This design was run with modified .lib files in place of the original ASAP7 PDK's. Gate delays, capacitances and power were changed (see the excerpt below), so these are not the results of the original ASAP7. The PDK's .lef, .gds and wire RC files are unchanged.

**src/rtl/count_event_fifo_pkg.sv**
```systemverilog
// Shared definitions for the count event FIFO.
// Holds the count width, the event record width and the bit positions of
// each field inside a record {wrap, match, jump, value[3:0]}.
package count_event_fifo_pkg;

   localparam int CNT_W     = 4;
   localparam int REC_W     = 7;

   localparam int WRAP_BIT  = 6;
   localparam int MATCH_BIT = 5;
   localparam int JUMP_BIT  = 4;
   localparam int VALUE_LSB = 0;

   // Assemble one event record from its flags and the count value.
   function automatic logic [REC_W-1:0] pack_rec(input logic wrap,
                                                 input logic match,
                                                 input logic jump,
                                                 input logic [CNT_W-1:0] value);
      logic [REC_W-1:0] rec;
      rec                            = '0;
      rec[WRAP_BIT]                  = wrap;
      rec[MATCH_BIT]                 = match;
      rec[JUMP_BIT]                  = jump;
      rec[VALUE_LSB +: CNT_W]        = value;
      return rec;
   endfunction

endpackage

```
**src/rtl/evt_fifo.sv**
```systemverilog
// Synchronous first-word fall-through FIFO.
// Ports:
//   clk, rst  : clock and synchronous active-high reset (control only)
//   wr_en     : push request; ignored when full unless a pop happens too
//   wr_data   : record to push
//   rd_en     : pop request; ignored when empty
//   rd_data   : head record, forced to zero while empty
//   level     : number of stored records, 0..DEPTH
//   full      : level == DEPTH
module evt_fifo
   import count_event_fifo_pkg::*;
#(
   parameter int DATA_W = REC_W,
   parameter int DEPTH  = 4
) (
   input  logic                     clk,
   input  logic                     rst,
   input  logic                     wr_en,
   input  logic [DATA_W-1:0]        wr_data,
   input  logic                     rd_en,
   output logic [DATA_W-1:0]        rd_data,
   output logic [$clog2(DEPTH):0]   level,
   output logic                     full
);

   localparam int AW = $clog2(DEPTH);
   localparam int LW = AW + 1;

   logic [DATA_W-1:0] mem [DEPTH];
   logic [AW-1:0]     wr_ptr;
   logic [AW-1:0]     rd_ptr;
   logic [LW-1:0]     count;
   logic              empty;
   logic              do_push;
   logic              do_pop;

   assign empty   = (count == '0);
   assign full    = (count == LW'(DEPTH));
   assign do_pop  = rd_en && !empty;
   // A full FIFO still accepts a push when the head leaves at the same edge.
   assign do_push = wr_en && (!full || do_pop);

   always_ff @(posedge clk) begin
      if (rst) begin
         wr_ptr <= '0;
         rd_ptr <= '0;
         count  <= '0;
      end else begin
         // Pointers wrap naturally since DEPTH is a power of two.
         if (do_push) wr_ptr <= wr_ptr + AW'(1);
         if (do_pop)  rd_ptr <= rd_ptr + AW'(1);
         case ({do_push, do_pop})
            2'b10:   count <= count + LW'(1);
            2'b01:   count <= count - LW'(1);
            default: count <= count;
         endcase
      end
   end

   // Storage carries no reset; the output mux hides stale contents.
   always_ff @(posedge clk) begin
      if (do_push && !rst) mem[wr_ptr] <= wr_data;
   end

   assign rd_data = empty ? '0 : mem[rd_ptr];
   assign level   = count;

endmodule

```
**src/rtl/count_event_fifo.sv**
```systemverilog
// Watches an upstream 4-bit up counter and queues a record whenever it
// wraps (F->0), reaches the compare value, or jumps (load discontinuity).
// Ports:
//   clk, rst : clock and synchronous active-high reset
//   c        : counter value sampled every cycle
//   cmp      : compare value for match detection
//   cmp_en   : enables match detection
//   ovf_clr  : clears the sticky overflow flag
//   ev_valid : a head record is available
//   ev_ready : consumer takes the head record
//   ev_data  : head record {wrap, match, jump, value[3:0]}
//   ev_level : number of stored records
//   ovf      : sticky flag, set when a record was dropped on a full FIFO
module count_event_fifo
   import count_event_fifo_pkg::*;
#(
   parameter int DEPTH = 4
) (
   input  logic                     clk,
   input  logic                     rst,
   input  logic [CNT_W-1:0]         c,
   input  logic [CNT_W-1:0]         cmp,
   input  logic                     cmp_en,
   input  logic                     ovf_clr,
   output logic                     ev_valid,
   input  logic                     ev_ready,
   output logic [REC_W-1:0]         ev_data,
   output logic [$clog2(DEPTH):0]   ev_level,
   output logic                     ovf
);

   logic [CNT_W-1:0] prev_q;
   logic             prev_vld;
   logic             wrap;
   logic             match;
   logic             jump;
   logic             push;
   logic             pop;
   logic             full;
   logic             drop;
   logic [REC_W-1:0] rec;

   // Previous-count stage: prev_vld stays low for the first cycle after
   // reset so that cycle only primes prev_q.
   always_ff @(posedge clk) begin
      if (rst) begin
         prev_q   <= '0;
         prev_vld <= 1'b0;
      end else begin
         prev_q   <= c;
         prev_vld <= 1'b1;
      end
   end

   always_comb begin
      wrap  = 1'b0;
      match = 1'b0;
      jump  = 1'b0;
      if (prev_vld) begin
         wrap  = (prev_q == 4'hF) && (c == 4'h0);
         // A held count never re-fires the match.
         match = cmp_en && (c == cmp) && (c != prev_q);
         jump  = (c != prev_q) && (c != prev_q + CNT_W'(1));
      end
   end

   assign push = wrap || match || jump;
   assign rec  = pack_rec(wrap, match, jump, c);
   assign pop  = ev_valid && ev_ready;
   assign drop = push && full && !pop;

   evt_fifo #(
      .DATA_W (REC_W),
      .DEPTH  (DEPTH)
   ) u_fifo (
      .clk     (clk),
      .rst     (rst),
      .wr_en   (push),
      .wr_data (rec),
      .rd_en   (ev_ready),
      .rd_data (ev_data),
      .level   (ev_level),
      .full    (full)
   );

   assign ev_valid = (ev_level != '0);

   // A drop wins over a same-edge clear so no loss goes unreported.
   always_ff @(posedge clk) begin
      if (rst)          ovf <= 1'b0;
      else if (drop)    ovf <= 1'b1;
      else if (ovf_clr) ovf <= 1'b0;
   end

endmodule

```
**config.mk**
```make
export PLATFORM = asap7
export DESIGN_NAME = count_event_fifo
export DESIGN_NICKNAME = d
export VERILOG_FILES = /design/src/rtl/count_event_fifo_pkg.sv /design/src/rtl/evt_fifo.sv /design/src/rtl/count_event_fifo.sv
export SDC_FILE = /design/constraint.sdc
export NUM_CORES = 1
export LEC_CHECK = 0
export ABC_AREA = 1
export BC_NLDM_LIB_FILES = /design/modified/asap7sc7p5t_AO_RVT_FF_nldm_211120.lib /design/modified/asap7sc7p5t_INVBUF_RVT_FF_nldm_220122.lib /design/modified/asap7sc7p5t_OA_RVT_FF_nldm_211120.lib /design/modified/asap7sc7p5t_SIMPLE_RVT_FF_nldm_211120.lib /design/modified/asap7sc7p5t_SEQ_RVT_FF_nldm_220123.lib
export BUFFER_PORTS_ARGS = -buffer_cell BUFx2_ASAP7_75t_R
export CAP_MARGIN = 10
export CORE_MARGIN = 2
export CORE_UTILIZATION = 25
export CORNER = BC
export CTS_BUF_LIST = BUFx8_ASAP7_75t_R
export CTS_CLUSTER_SIZE = 28
export DETAILED_ROUTE_END_ITERATION = 16
export GPL_TIMING_DRIVEN = 0
export PLACE_DENSITY = 0.54
export SLEW_MARGIN = 10
export SYNTH_ARGS = -nofsm -noshare
export SYNTH_HDL_FRONTEND = slang
export SYNTH_SLANG_ARGS = --single-unit
```
**constraint.sdc**
```tcl
# times in ps, capacitances in fF
create_clock -name clk -period 570 [get_ports clk]
set_input_delay 85.5 -clock clk [delete_from_list [all_inputs] [get_ports clk]]
set_output_delay 85.5 -clock clk [all_outputs]
set_load 2 [all_outputs]
```
**asap7_excerpts/config.mk**
```make
# From asap7/config.mk (excerpt)
# The design's config.mk overrides what is set with ?=.
export DONT_USE_CELLS          = *x1p*_ASAP7* *xp*_ASAP7*
export DONT_USE_CELLS          += SDF* ICG*
export IO_PLACER_H             ?= M4
export IO_PLACER_V             ?= M5
export PLACE_DENSITY ?= 0.60
export MIN_ROUTING_LAYER       ?= M2
export MIN_CLK_ROUTING_LAYER   ?= M4
export MAX_ROUTING_LAYER       ?= M7
```
**asap7_excerpts/tech.lef**
```lef
# From asap7/lef/asap7_tech_1x_201209.lef (excerpt)
LAYER M2
  TYPE ROUTING ;
  DIRECTION HORIZONTAL ;
  WIDTH 0.018 ;
  PITCH 0.045 0.036 ;
END M2
LAYER M3
  TYPE ROUTING ;
  DIRECTION VERTICAL ;
  PITCH 0.036 ;
  WIDTH 0.018 ;
END M3
LAYER M4
  TYPE ROUTING ;
  DIRECTION HORIZONTAL ;
  PITCH 0.048 ;
  WIDTH 0.024 ;
END M4
LAYER M5
  TYPE ROUTING ;
  DIRECTION VERTICAL ;
  PITCH 0.048 ;
  WIDTH 0.024 ;
END M5
LAYER M6
  TYPE ROUTING ;
  DIRECTION HORIZONTAL ;
  PITCH 0.064 ;
  WIDTH 0.032 ;
END M6
LAYER M7
  TYPE ROUTING ;
  DIRECTION VERTICAL ;
  PITCH 0.064 ;
  WIDTH 0.032 ;
  TYPE ROUTING ;
  DIRECTION VERTICAL ;
END M7
# From asap7/lef/asap7sc7p5t_28_R_1x_220121a.lef (excerpt)
SITE asap7sc7p5t
  CLASS CORE ;
  SIZE 0.054 BY 0.270 ;
END asap7sc7p5t
```
**asap7_excerpts/setRC.tcl**
```tcl
# From asap7/setRC.tcl (excerpt)
# Resistance in kohm and capacitance in fF, per um of wire. Final timing uses extracted values instead.
set_layer_rc -layer M2 -resistance 4.62311E-02 -capacitance 1.84542E-01
set_layer_rc -layer M3 -resistance 3.63251E-02 -capacitance 1.53955E-01
set_layer_rc -layer M4 -resistance 2.03083E-02 -capacitance 1.89434E-01
set_layer_rc -layer M5 -resistance 1.93005E-02 -capacitance 1.71593E-01
set_layer_rc -layer M6 -resistance 1.18619E-02 -capacitance 1.76146E-01
set_layer_rc -layer M7 -resistance 1.25311E-02 -capacitance 1.47030E-01
set_wire_rc -signal -resistance 3.23151E-02 -capacitance 1.73323E-01
set_wire_rc -clock -resistance 5.13971E-02 -capacitance 1.44549E-01
```
**asap7_excerpts/modified/cells.lib**
```liberty
/* modified .lib (not the original values) */
/* Excerpt of the modified library that the flow read. Cells: for some kinds of gate, the type with
   the most instances after synthesis of run 1. Some cells of the worst setup path after layout of
   run 1 are included. Delay tables are given for some arcs of that path, cut to the rows and
   columns near its slews and loads. Of an arc's conditions, only those that set its delay on the
   path are kept. The other tables are samples, cut to their first index points. All files have the
   units and conditions of the first. Everything else is left out. */
/* /design/modified/asap7sc7p5t_AO_RVT_FF_nldm_211120.lib (modified) */
library (asap7sc7p5t_AO_RVT_FF_nldm_211120) {
  delay_model : table_lookup;
  capacitive_load_unit (1,ff);
  leakage_power_unit : "1pW";
  time_unit : "1ps";
  voltage_unit : "1V";
  nom_voltage : 0.77;
  lu_table_template (delay_template_7x7_x1) {
    variable_1 : input_net_transition;
    variable_2 : total_output_net_capacitance;
  }
  cell (AO21x1_ASAP7_75t_R) {
    area : 0.08748;
    leakage_power () {
      value : 125.483;
    }
    pin (Y) {
      direction : output;
      function : "(A1 * A2) + (B)";
      max_capacitance : 46.08;
    }
    pin (A1) {
      direction : input;
      capacitance : 0.508407;
    }
    pin (A2) {
      direction : input;
      capacitance : 0.520022;
    }
    pin (B) {
      direction : input;
      capacitance : 0.52026;
    }
  }
  cell (AOI21x1_ASAP7_75t_R) {
    area : 0.11664;
    pin (Y) {
      direction : output;
      function : "(!A1 * !B) + (!A2 * !B)";
      max_capacitance : 23.04;
      timing () {
        related_pin : "B";
        timing_sense : negative_unate;
        timing_type : combinational;
        when : "(A1 * !A2)";
        cell_rise (delay_template_7x7_x1) {
          index_1 ("20, 40, 80");
          index_2 ("0.72, 1.44, 2.88");
          values ( \
            "10.8721, 13.162, 16.9877", \
            "13.92, 16.9299, 21.9415", \
            "18.0775, 21.876, 28.4176" \
          );
        }
      }
    }
    pin (A1) {
      direction : input;
      capacitance : 1.01663;
    }
    pin (A2) {
      direction : input;
      capacitance : 0.893611;
    }
    pin (B) {
      direction : input;
      capacitance : 1.01813;
    }
  }
}
/* /design/modified/asap7sc7p5t_INVBUF_RVT_FF_nldm_220122.lib (modified) */
library (asap7sc7p5t_INVBUF_RVT_FF_nldm_211120) {
  lu_table_template (delay_template_7x7_x1) {
    variable_1 : input_net_transition;
    variable_2 : total_output_net_capacitance;
  }
  cell (BUFx2_ASAP7_75t_R) {
    area : 0.0729;
    pin (Y) {
      direction : output;
      function : "A";
      max_capacitance : 92.16;
      timing () {
        related_pin : "A";
        timing_sense : positive_unate;
        timing_type : combinational;
        cell_rise (delay_template_7x7_x1) {
          index_1 ("10, 20, 40");
          index_2 ("1.44, 2.88");
          values ( \
            "17.1062, 19.8515", \
            "20.3582, 23.0862", \
            "24.7731, 27.589" \
          );
        }
      }
    }
    pin (A) {
      direction : input;
      capacitance : 0.432782;
    }
  }
  cell (BUFx6f_ASAP7_75t_R) {
    area : 0.1458;
    leakage_power () {
      value : 315.725;
    }
    pin (Y) {
      direction : output;
      function : "A";
      max_capacitance : 184.32;
    }
    pin (A) {
      direction : input;
      capacitance : 0.99987;
    }
  }
  cell (INVx1_ASAP7_75t_R) {
    area : 0.04374;
    leakage_power () {
      value : 65.2324;
    }
    pin (Y) {
      direction : output;
      function : "!A";
      max_capacitance : 46.08;
      timing () {
        related_pin : "A";
        timing_sense : negative_unate;
        timing_type : combinational;
        cell_fall (delay_template_7x7_x1) {
          index_1 ("10, 20");
          index_2 ("2.88, 5.76, 11.52");
          values ( \
            "16.2587, 25.7037, 44.6957", \
            "20.5332, 30.3864, 49.2426" \
          );
        }
      }
    }
    pin (A) {
      direction : input;
      capacitance : 0.50595;
    }
  }
}
/* /design/modified/asap7sc7p5t_OA_RVT_FF_nldm_211120.lib (modified) */
library (asap7sc7p5t_OA_RVT_FF_nldm_211120) {
  lu_table_template (delay_template_7x7_x1) {
    variable_1 : input_net_transition;
    variable_2 : total_output_net_capacitance;
  }
  power_lut_template (power_template_7x7_x1) {
    variable_1 : input_transition_time;
    variable_2 : total_output_net_capacitance;
  }
  cell (OAI21x1_ASAP7_75t_R) {
    area : 0.11664;
    leakage_power () {
      value : 97.9848;
    }
    pin (Y) {
      direction : output;
      function : "(!A1 * !A2) + (!B)";
      max_capacitance : 46.08;
      timing () {
        related_pin : "A1";
        timing_sense : negative_unate;
        timing_type : combinational;
        cell_rise (delay_template_7x7_x1) {
          index_1 ("5, 10, 20");
          index_2 ("0.72, 1.44, 2.88");
          values ( \
            "8.69147, 10.8756, 15.1016", \
            "10.4077, 12.5576, 16.7964", \
            "13.2718, 15.9309, 20.4715" \
          );
        }
      }
      internal_power () {
        related_pin : "B";
        when : "(!A1 * A2)";
        rise_power (power_template_7x7_x1) {
          index_1 ("5, 10, 20");
          index_2 ("0.72, 1.44");
          values ( \
            "0.372115, 0.37931", \
            "0.363494, 0.367836", \
            "0.363597, 0.366892" \
          );
        }
      }
    }
    pin (A1) {
      direction : input;
      capacitance : 1.06572;
    }
    pin (A2) {
      direction : input;
      capacitance : 0.927871;
    }
    pin (B) {
      direction : input;
      capacitance : 1.18585;
    }
  }
}
/* /design/modified/asap7sc7p5t_SIMPLE_RVT_FF_nldm_211120.lib (modified) */
library (asap7sc7p5t_SIMPLE_RVT_FF_nldm_250407) {
  lu_table_template (delay_template_7x7) {
    variable_1 : input_net_transition;
    variable_2 : total_output_net_capacitance;
  }
  power_lut_template (power_template_7x7) {
    variable_1 : input_transition_time;
    variable_2 : total_output_net_capacitance;
  }
  cell (AND3x1_ASAP7_75t_R) {
    area : 0.08748;
    cell_leakage_power : 113.489;
    leakage_power () {
      value : 113.489;
    }
    pin (Y) {
      direction : output;
      function : "(A * B * C)";
      max_capacitance : 46.08;
      timing () {
        related_pin : "A";
        timing_sense : positive_unate;
        timing_type : combinational;
        cell_rise (delay_template_7x7) {
          index_1 ("5, 10");
          index_2 ("0.72, 1.44, 2.88");
          values ( \
            "22.9292, 26.6558, 33.0191", \
            "24.7572, 28.463, 34.8165" \
          );
        }
      }
    }
    pin (A) {
      direction : input;
      capacitance : 0.483458;
    }
    pin (B) {
      direction : input;
      capacitance : 0.453211;
    }
    pin (C) {
      direction : input;
      capacitance : 0.477609;
    }
  }
  cell (NAND2x1_ASAP7_75t_R) {
    area : 0.08748;
    cell_leakage_power : 122.678;
    leakage_power () {
      value : 122.678;
    }
    pin (Y) {
      direction : output;
      function : "(!A) + (!B)";
      max_capacitance : 46.08;
      timing () {
        related_pin : "A";
        timing_sense : negative_unate;
        timing_type : combinational;
        cell_rise (delay_template_7x7) {
          index_1 ("20, 40");
          index_2 ("0.72, 1.44, 2.88");
          values ( \
            "10.3272, 12.3404, 15.7618", \
            "13.8537, 16.441, 20.8989" \
          );
        }
      }
      internal_power () {
        related_pin : "B";
        rise_power (power_template_7x7) {
          index_1 ("5, 10, 20");
          index_2 ("0.72, 1.44, 2.88");
          values ( \
            "0.170935, 0.186887, 0.201483", \
            "0.155903, 0.169743, 0.185841", \
            "0.150588, 0.158868, 0.169976" \
          );
        }
      }
    }
    pin (A) {
      direction : input;
      capacitance : 1.02503;
    }
    pin (B) {
      direction : input;
      capacitance : 1.02652;
    }
  }
  cell (NOR2x1_ASAP7_75t_R) {
    area : 0.08748;
    cell_leakage_power : 77.5252;
    leakage_power () {
      value : 77.5252;
    }
    pin (Y) {
      direction : output;
      function : "(!A * !B)";
      max_capacitance : 46.08;
      timing () {
        related_pin : "A";
        timing_sense : negative_unate;
        timing_type : combinational;
        cell_rise (delay_template_7x7) {
          index_1 ("5, 10, 20");
          index_2 ("0.72, 1.44");
          values ( \
            "9.54156, 12.1981", \
            "11.2554, 13.9967", \
            "13.4634, 16.7318" \
          );
        }
      }
    }
    pin (A) {
      direction : input;
      capacitance : 1.20928;
    }
    pin (B) {
      direction : input;
      capacitance : 1.22565;
    }
  }
  cell (OR2x2_ASAP7_75t_R) {
    area : 0.08748;
    cell_leakage_power : 198.646;
    leakage_power () {
      value : 198.646;
    }
    pin (Y) {
      direction : output;
      function : "(A) + (B)";
      max_capacitance : 92.16;
      timing () {
        related_pin : "A";
        timing_sense : positive_unate;
        timing_type : combinational;
        cell_rise (delay_template_7x7) {
          index_1 ("5, 10, 20");
          index_2 ("1.44, 2.88, 5.76");
          values ( \
            "13.4267, 15.6407, 19.5436", \
            "14.8937, 17.102, 21.0122", \
            "17.6587, 19.8669, 23.7668" \
          );
        }
      }
    }
    pin (A) {
      direction : input;
      capacitance : 0.597084;
    }
    pin (B) {
      direction : input;
      capacitance : 0.594924;
    }
  }
  cell (XNOR2x1_ASAP7_75t_R) {
    area : 0.17496;
    cell_leakage_power : 269.863;
    leakage_power () {
      value : 269.863;
    }
    pin (Y) {
      direction : output;
      function : "(A * B) + (!A * !B)";
      max_capacitance : 46.08;
      timing () {
        related_pin : "A";
        timing_sense : non_unate;
        timing_type : combinational;
        cell_rise (delay_template_7x7) {
          index_1 ("5, 10");
          index_2 ("0.72, 1.44, 2.88");
          values ( \
            "8.67368, 10.9913, 15.4449", \
            "10.5084, 12.7824, 17.2323" \
          );
        }
      }
    }
    pin (A) {
      direction : input;
      capacitance : 1.27773;
    }
    pin (B) {
      direction : input;
      capacitance : 1.29142;
    }
  }
}
/* /design/modified/asap7sc7p5t_SEQ_RVT_FF_nldm_220123.lib (modified) */
library (asap7sc7p5t_SEQ_RVT_FF_nldm_220123) {
  lu_table_template (delay_template_7x7) {
    variable_1 : input_net_transition;
    variable_2 : total_output_net_capacitance;
  }
  power_lut_template (passive_power_template_7x1) {
    variable_1 : input_transition_time;
  }
  cell (DFFHQNx1_ASAP7_75t_R) {
    area : 0.2916;
    leakage_power () {
      value : 305.917;
    }
    pin (QN) {
      direction : output;
      function : "IQN";
      max_capacitance : 46.08;
      timing () {
        related_pin : "CLK";
        timing_sense : non_unate;
        timing_type : rising_edge;
        cell_fall (delay_template_7x7) {
          index_1 ("10, 20, 40");
          index_2 ("2.88, 5.76");
          values ( \
            "44.8188, 54.0322", \
            "47.6371, 56.8535", \
            "51.7138, 60.93" \
          );
        }
      }
    }
    pin (CLK) {
      direction : input;
      capacitance : 0.381067;
      internal_power () {
        when : "(!D * !QN)";
        fall_power (passive_power_template_7x1) {
          index_1 ("5, 10, 20");
          values ( \
            "0.445262, 0.441668, 0.438469" \
          );
        }
      }
    }
    pin (D) {
      direction : input;
      capacitance : 0.453585;
    }
    ff (IQN,IQNN) {
      clocked_on : "CLK";
      next_state : "!D";
    }
  }
}
```
# results with the modified .lib
# Cells and area after synthesis of run 1, for the excerpt's cell types
# synth_cell_usage
cell,n,total_area_um2
NAND2x1,57,4.986
INVx1,55,2.406
DFFHQNx1,43,12.539
AO21x1,30,2.624
OAI21x1,28,3.266
AOI21x1,20,2.333
NOR2x1,11,0.962
BUFx6f,8,1.166
BUFx2,5,0.364
XNOR2x1,3,0.525
AND3x1,3,0.262
OR2x2,2,0.175
types not in the excerpt (17),37,5.424
all cells,302,37.033

# Slew, load and delay along the final worst setup path of run 1
# Loads are pin plus wire capacitance. Wire resistance can move a delay away from a plain table lookup.
# layout_launch
path_type,register -> output
launch_clk_at_ps,42.1
# layout_path_arcs
cell,arc,edges,input_wire_delay_ps,input_transition_ps,load_fF,cell_delay_ps,t_out_ps
DFFHQNx1,CLK to QN,rise to fall,0.0,12.8,3.60,47.7,89.8
NAND2x1,A to Y,fall to rise,0.4,30.3,0.55,11.6,101.8
INVx1,A to Y,rise to fall,0.0,11.6,3.38,18.5,120.4
NAND2x1,B to Y,fall to rise,0.2,27.9,2.38,14.8,135.4
INVx1,A to Y,rise to fall,0.2,19.9,8.80,39.1,174.7
AOI21x1,B to Y,fall to rise,2.0,69.9,1.02,18.5,195.1
BUFx2,A to Y,rise to rise,0.2,21.8,2.25,22.2,217.5
# layout_path_end
arrival_ps,217.8
t_required_ps,484.5
path_slack_ps,266.7

# results with the modified .lib
==> qor.txt, run 1 <==
M2 Wirelength -> 301 um
Hold Vio Cnt, Final -> 0
final cell count without fillers -> 417
power per cell area -> 7010 mW/mm2
core area -> 144 um2
total wire length -> 647 um
Clock Sinks -> 43
VDD IR-drop max -> 1470 uV
post-synthesis compound-gate area fraction -> 0.238
Synth async-reset ratio -> 0
nets -> 341
chip width -> 16.2 um
Die Footprint -> 261 um2
largest family of logic cells by synthesized area -> simple AND/OR/NAND/NOR gates
DRC Markers -> 0
crit start category -> flop
Ports -> 25
share of cells above drive strength 1 -> 0.195
Max Clock Skew -> 1.78 ps
Slew headroom -> 0.743
M4 wire len -> 46 um
WP data required -> 485 ps
Worst setup EP type -> primary output
Syn-to-layout area delta -> 13.4%
Max-cap violations -> 0
clk slew on worst S/H paths -> 13 ps
DR iter-0 viols -> 29
setup bufs post-CTS -> 0
Synth cell types -> 29
Placed Cells -> 409
synth warn -> 1
Fmax -> 3.30 GHz
Critical Path AT -> 218 ps
FF+latch count, synth -> 43
HPWL Detailed -> 515 um
Via density -> 5.33
status -> completed
Synth Cell Area -> 37.0 um2
first-pass GRT wire length -> 1060 um
CTS tree -> done
cell taking the most area after synthesis -> DFFHQNx1
Worst-Skew Late Latency -> 42 ps
clock buffer depth -> 2
setup tns final -> 0 ps
CTS Root Cell -> BUFx8
synth top area cells -> DFFHQNx1 34%, NAND2x1 13%, OAI21x1 8.8%, AO21x1 7.1%, INVx1 6.5%
syn nets -> 315
htree depth -> 2
Die Y -> 16.2 um
unrepaired setup endpoints after global routing -> false
drt wl/cell -> 1.55 um
syn_area_per_cell -> 0.123 um2
port buffer count -> 19
Overflow after GRT -> 0
via count -> 2222
Initial DRT Pass Iterations -> 2
Synth top area share -> 0.339
Tcrit/Tclk final -> 0.532
hold bufs inserted after CTS -> 0
leak pwr -> 43.1 nW
M3 wire length -> 285 um
final setup fails -> 0
Initial Utilization -> 0.258
vias in the first global route -> 2171
Seq/Total Area, Yosys -> 0.339
Post-DRT Antenna Nets -> 0
critical path class -> flop to primary output
ANT cells -> 0
overall global routing resource usage -> 0.0316
transition time of the tightest slew-check pin -> 82.4 ps
Adder-Cell Fraction of Synth Area -> 0
crit path time final -> 303 ps
cells after synthesis -> 302
XOR/XNOR Fraction of Synth Area -> 0.0358
Slew Limit Fails -> 0
largest net degree at the start of global routing -> 13
routability cong. -> 0.514
post-synthesis simple-gate area fraction -> 0.243
Std-Cell Rows -> 44
CP max FO -> 7
Num CTS Buffers -> 5
hold crit path type -> flop to flop
leading cell types in the layout, fill and taps excluded -> 57 x INVx1, 57 x NAND2x1, 43 x DFFHQNx1, 30 x AO21x1, 28 x OAI21x1
post_cts resized -> 0
Main synth FF type -> DFFHQNx1
-- cell type report --
cell class,count,area [um2]
Fill cell,682,102
Multi-Input combinational cell,181,19.1
Sequential cell,43,12.5
Inverter,60,2.76
Buffer,18,2.61
Tap cell,88,2.57
Timing Repair Buffer,19,1.39
Clock buffer,5,0.875
Clock inverter,3,0.146
-- per-layer routing --
layer | share of wire | global-route usage | vias to the layer above
M7 | 0 | 0 | -
M6 | 0 | 0 | 0
M5 | 0.023 | 0.00738 | 0
M4 | 0.071 | 0.0151 | 16
M3 | 0.44 | 0.0573 | 66
M2 | 0.47 | 0.0747 | 1165
M1 | - | - | 975
-- Yosys cell counts (3+ instances only) --
cell type  number
XOR2x2          3
BUFx2           5
NOR2x1         11
XNOR2x1         3
INVx1          55
BUFx6f          8
BUFx12f         3
AND3x1          3
INVx2           4
AO21x1         30
NAND2x1        57
OAI21x1        28
NAND2x2         4
AOI21x1        20
NAND3x1         7
DFFHQNx1       43
-- power breakdown --
group | leakage [nW] | internal, mW | switching [mW]
Clock | 1.05 | 0.0363 | 0.0303
Combinational | 28.0 | 0.0466 | 0.0720
Sequential | 14.0 | 0.0958 | 0.0134
-- critical path, stage by stage, from the launching register on --
cell and delay, ps:
DFFHQNx1 48, NAND2x1 12, INVx1 19, NAND2x1 15, INVx1 39, AOI21x1 19
BUFx2 22
-- final timing paths --
check,from,to,depth (start not counted),slack (ps)
worst min-delay path,u_fifo.mem[1][5],u_fifo.mem[1][5],1,36
worst max register to register,prev_q[1],u_fifo.mem[3][3],14,320
worst min register to register,u_fifo.mem[1][5],u_fifo.mem[1][5],1,36
worst max-delay path,u_fifo.level[1],ev_data[4],6,267
-- per-stage QoR --
step           hold slack, ps  setup WS [ps]  utilization  cell area, um2  total power, mW
6_report                 35.5            267        0.292            42.0            0.294
5_1_grt                  37.5            254        0.292            42.0            0.311
4_1_cts                  36.0            265        0.292            42.0            0.299
3_5_place_dp             35.6            272        0.285            41.0            0.232
3_3_place_gp             35.3            273        0.285            41.0            0.231
2_1_floorplan            33.8            291            -            37.0            0.210
-- flip-flops by register name (all words and copies together), names as in the netlist, named ones only --
signal and count:
ovf 1, u_fifo.wr_ptr 2, u_fifo.mem 28, prev_q 4
u_fifo.level 3, u_fifo.rd_ptr 2, prev_vld 1
-- cells by family (layout without fill, tap and decap cells) --
| group | count (synthesis) | after routing |
|---|---|---|
| AOI/OAI and AO/OA | 82 | 82 |
| and+or+nand+nor | 91 | 91 |
| buffers and inverters | 78 | 105 |
| xor gates and xnor gates | 8 | 8 |
| DFF | 43 | 43 |
Note: power is estimated with default switching activity, not from simulation.
==> run 2: changes to the inputs <==
Settings changed: ABC_AREA 1 to 0.
Clock period 570 ps to 300 ps, I/O delays scaled along.
# results with the modified .lib
==> qor.txt, run 2 <==
post_cts resized -> 0 (unchanged)
r2r startpoint -> prev_q[2]
area occupied by multi-input gates -> 18.7 um2 (-2.1%)
chip width -> 15.7 um (-3.2%)
crit start category -> flop
most common cell after layout, fill and taps aside -> NAND2x1
max reg flops -> 28 (unchanged)
hold crit path type -> input pin to flop
via count -> 2152 (-3.2%)
Overflow after GRT -> 0 (unchanged)
status -> completed
Most flops, register -> u_fifo.mem
nets -> 298 (-13%)
DRC Markers -> 0 (unchanged)
Synth cell types -> 37 (+28%)
share of cells above drive strength 1 -> 0.451 (+0.257)
htree depth -> 2 (unchanged)
Critical path origin -> prev_q[2]
crit path time final -> 278 ps
cells after synthesis -> 258 (-15%)
overall global routing resource usage -> 0.0324 (+0.000737)
leak pwr -> 40.5 nW (-5.9%)
Slew headroom -> 0.814 (+0.0718)
most frequent cells after synthesis -> 49 x NAND2x1, 43 x DFFHQNx1, 34 x OA21x2, 26 x INVx1, 14 x OA211x2
Reg area -> 12.5 um2 (unchanged)
largest net degree at the start of global routing -> 16 (+3)
syn_area_per_cell -> 0.132 um2 (+7.4%)
ANT cells -> 0 (unchanged)
syn nets -> 271 (-14%)
Fmax -> 3.60 GHz
Tcrit/Tclk final -> 0.926
number of fill cells -> 627 (-8.1%)
total wire length -> 635 um (-1.9%)
port buffer count -> 20 (+1)
vias in the first global route -> 2054 (-5.4%)
Synth async-reset ratio -> 0 (unchanged)
Critical-path top delay cell -> AND4x2
drt wl/cell -> 1.72 um (+11%)
CTS tree -> done
Die Footprint -> 245 um2 (-6.2%)
Worst setup EP type -> flop
critical path class -> flop to flop
DR iter-0 viols -> 40 (+38%)
setup tns final -> 0 ps (unchanged)
HPWL Detailed -> 479 um (-6.9%)
power per cell area -> 15200 mW/mm2 (+120%)
Max Clock Skew -> 1.86 ps (+0.0768 ps)
final setup fails -> 0 (unchanged)
unrepaired setup endpoints after global routing -> false
Num CTS Buffers -> 5 (unchanged)
synth top area cells -> DFFHQNx1 37%, NAND2x1 13%, OA21x2 10%, OA211x2 4.8%, INVx1 3.3%
Main synth FF type -> DFFHQNx1
VDD IR-drop max -> 2710 uV (+83%)
Initial Utilization -> 0.259 (+0.00164)
CP max FO -> 10 (+3)
Hold Startpoint -> ovf_clr
CTS Root Cell -> BUFx8
Seq/Total Area, Yosys -> 0.369 (+0.0304)
Post-DRT Antenna Nets -> 0 (unchanged)
core area -> 131 um2 (-8.8%)
Syn-to-layout area delta -> 14.9%
cell taking the most area after synthesis -> DFFHQNx1
crit-path cells -> XOR2x2, AND4x2, NOR3x2, NOR2x2, AO211x2, BUFx6f, OA21x2
WHS -> 22.9 ps (-12.6 ps)
Synth Cell Area -> 34.0 um2 (-8.2%)
Die Y -> 15.7 um (-3.2%)
leading cell types in the layout, fill and taps excluded -> 49 x NAND2x1, 43 x DFFHQNx1, 34 x OA21x2, 29 x BUFx2, 26 x INVx1
clk slew on worst S/H paths -> 14 ps (about the same)
Slowest Stage Delay on Critical Path -> 49 ps (about the same)
setup bufs post-CTS -> 0 (unchanged)
clock buffer depth -> 2 (unchanged)
FF+latch count, synth -> 43 (unchanged)
first-pass GRT wire length -> 1030 um (-3.3%)
Final WS setup -> 22.2 ps (-245 ps)
hold bufs inserted after CTS -> 0 (unchanged)
routability cong. -> 0.530 (+3.2%)
Hold Vio Cnt, Final -> 0 (unchanged)
Setup WS pre-CTS -> 2.30 ps (-270 ps)
transition time of the tightest slew-check pin -> 59.4 ps (-23.0 ps)
Max-cap violations -> 0 (unchanged)
synth warn -> 1 (unchanged)
most common cell in the netlist -> NAND2x1
Std-Cell Rows -> 42 (-4.5%)
Worst-Skew Late Latency -> 43 ps (about the same)
Slew Limit Fails -> 0 (unchanged)
Ports -> 25 (unchanged)
Synth top area share -> 0.369 (+0.0304)
Via density -> 5.82 (+9.2%)
Initial DRT Pass Iterations -> 2 (unchanged)
Clock Sinks -> 43 (unchanged)
WP data required -> 336 ps (-149 ps)
Critical Path AT -> 314 ps (+96 ps)
==> run 2: cell types whose count changed in the layout (fill, tap and decap cells not counted), sizes merged, moves of 14 or more <==
cell and delta:
OAI21 -26, OA211 +14, AO21 -25, INV -34, AOI21 -20, OA21 +33
==> run 2: cells by family (layout without fill, tap and decap cells) <==
logic type	count (synthesis)	in the layout	synth area share
simple gates	95	95	0.260
compound gates	67	67	0.238
xor+xnor	11	11	0.0532
flops	43	43	0.369
buf+inv	42	70	0.0802
==> run 2: report_power, final <==
group          switching (mW)  internal, mW
sequential             0.0428         0.193
clock                  0.0687        0.0729
combinational          0.0927         0.122
total                   0.204         0.388
==> run 2: worst paths after layout <==
kind	endpoint	slack, ps	cells after the start
max reg2reg	u_fifo.mem[1][3]	22	7
min	ovf	23	3
max	u_fifo.mem[1][3]	22	7
min reg2reg	u_fifo.mem[3][1]	45	2
==> run 2: metal layers <==
metal | routed length, um | track usage | vias up
M1 | - | - | 905
M2 | 292 | 0.0776 | 1161
M3 | 274 | 0.0578 | 66
M4 | 38 | 0.0120 | 20
M5 | 29 | 0.0108 | 0
M6 | 0 | 0 | 0
M7 | 0 | 0 | -
==> run 2: final cells by class <==
cell class | instances | area share
Tap cell | 84 | 0.0627
Sequential cell | 43 | 0.321
Clock buffer | 5 | 0.0224
Timing Repair Buffer | 20 | 0.0373
Inverter | 26 | 0.0291
Multi-Input combinational cell | 173 | 0.479
Clock inverter | 3 | 0.00747
Buffer | 16 | 0.0407
==> run 2: metrics by stage <==
step	power (mW)	cells	area, um2	utilization
finish	0.592	370	39.1	0.298
global route	0.620	370	39.1	0.298
CTS	0.598	370	39.1	0.298
detailed placement	0.457	362	37.9	0.289
global placement	0.456	362	37.9	0.289
floorplan	0.418	258	34.0	-
==> run 2: worst max-delay path, delay by kind of cell (launching register included) <==
| kind | cells | cell delay, ps |
|---|---|---|
| AO/OA/AOI/OAI | 2 | 51 |
| AND/OR/NAND/NOR | 3 | 110 |
| buffers and inverters | 1 | 22 |
| XOR/XNOR | 1 | 35 |
| flip-flops | 1 | 48 |
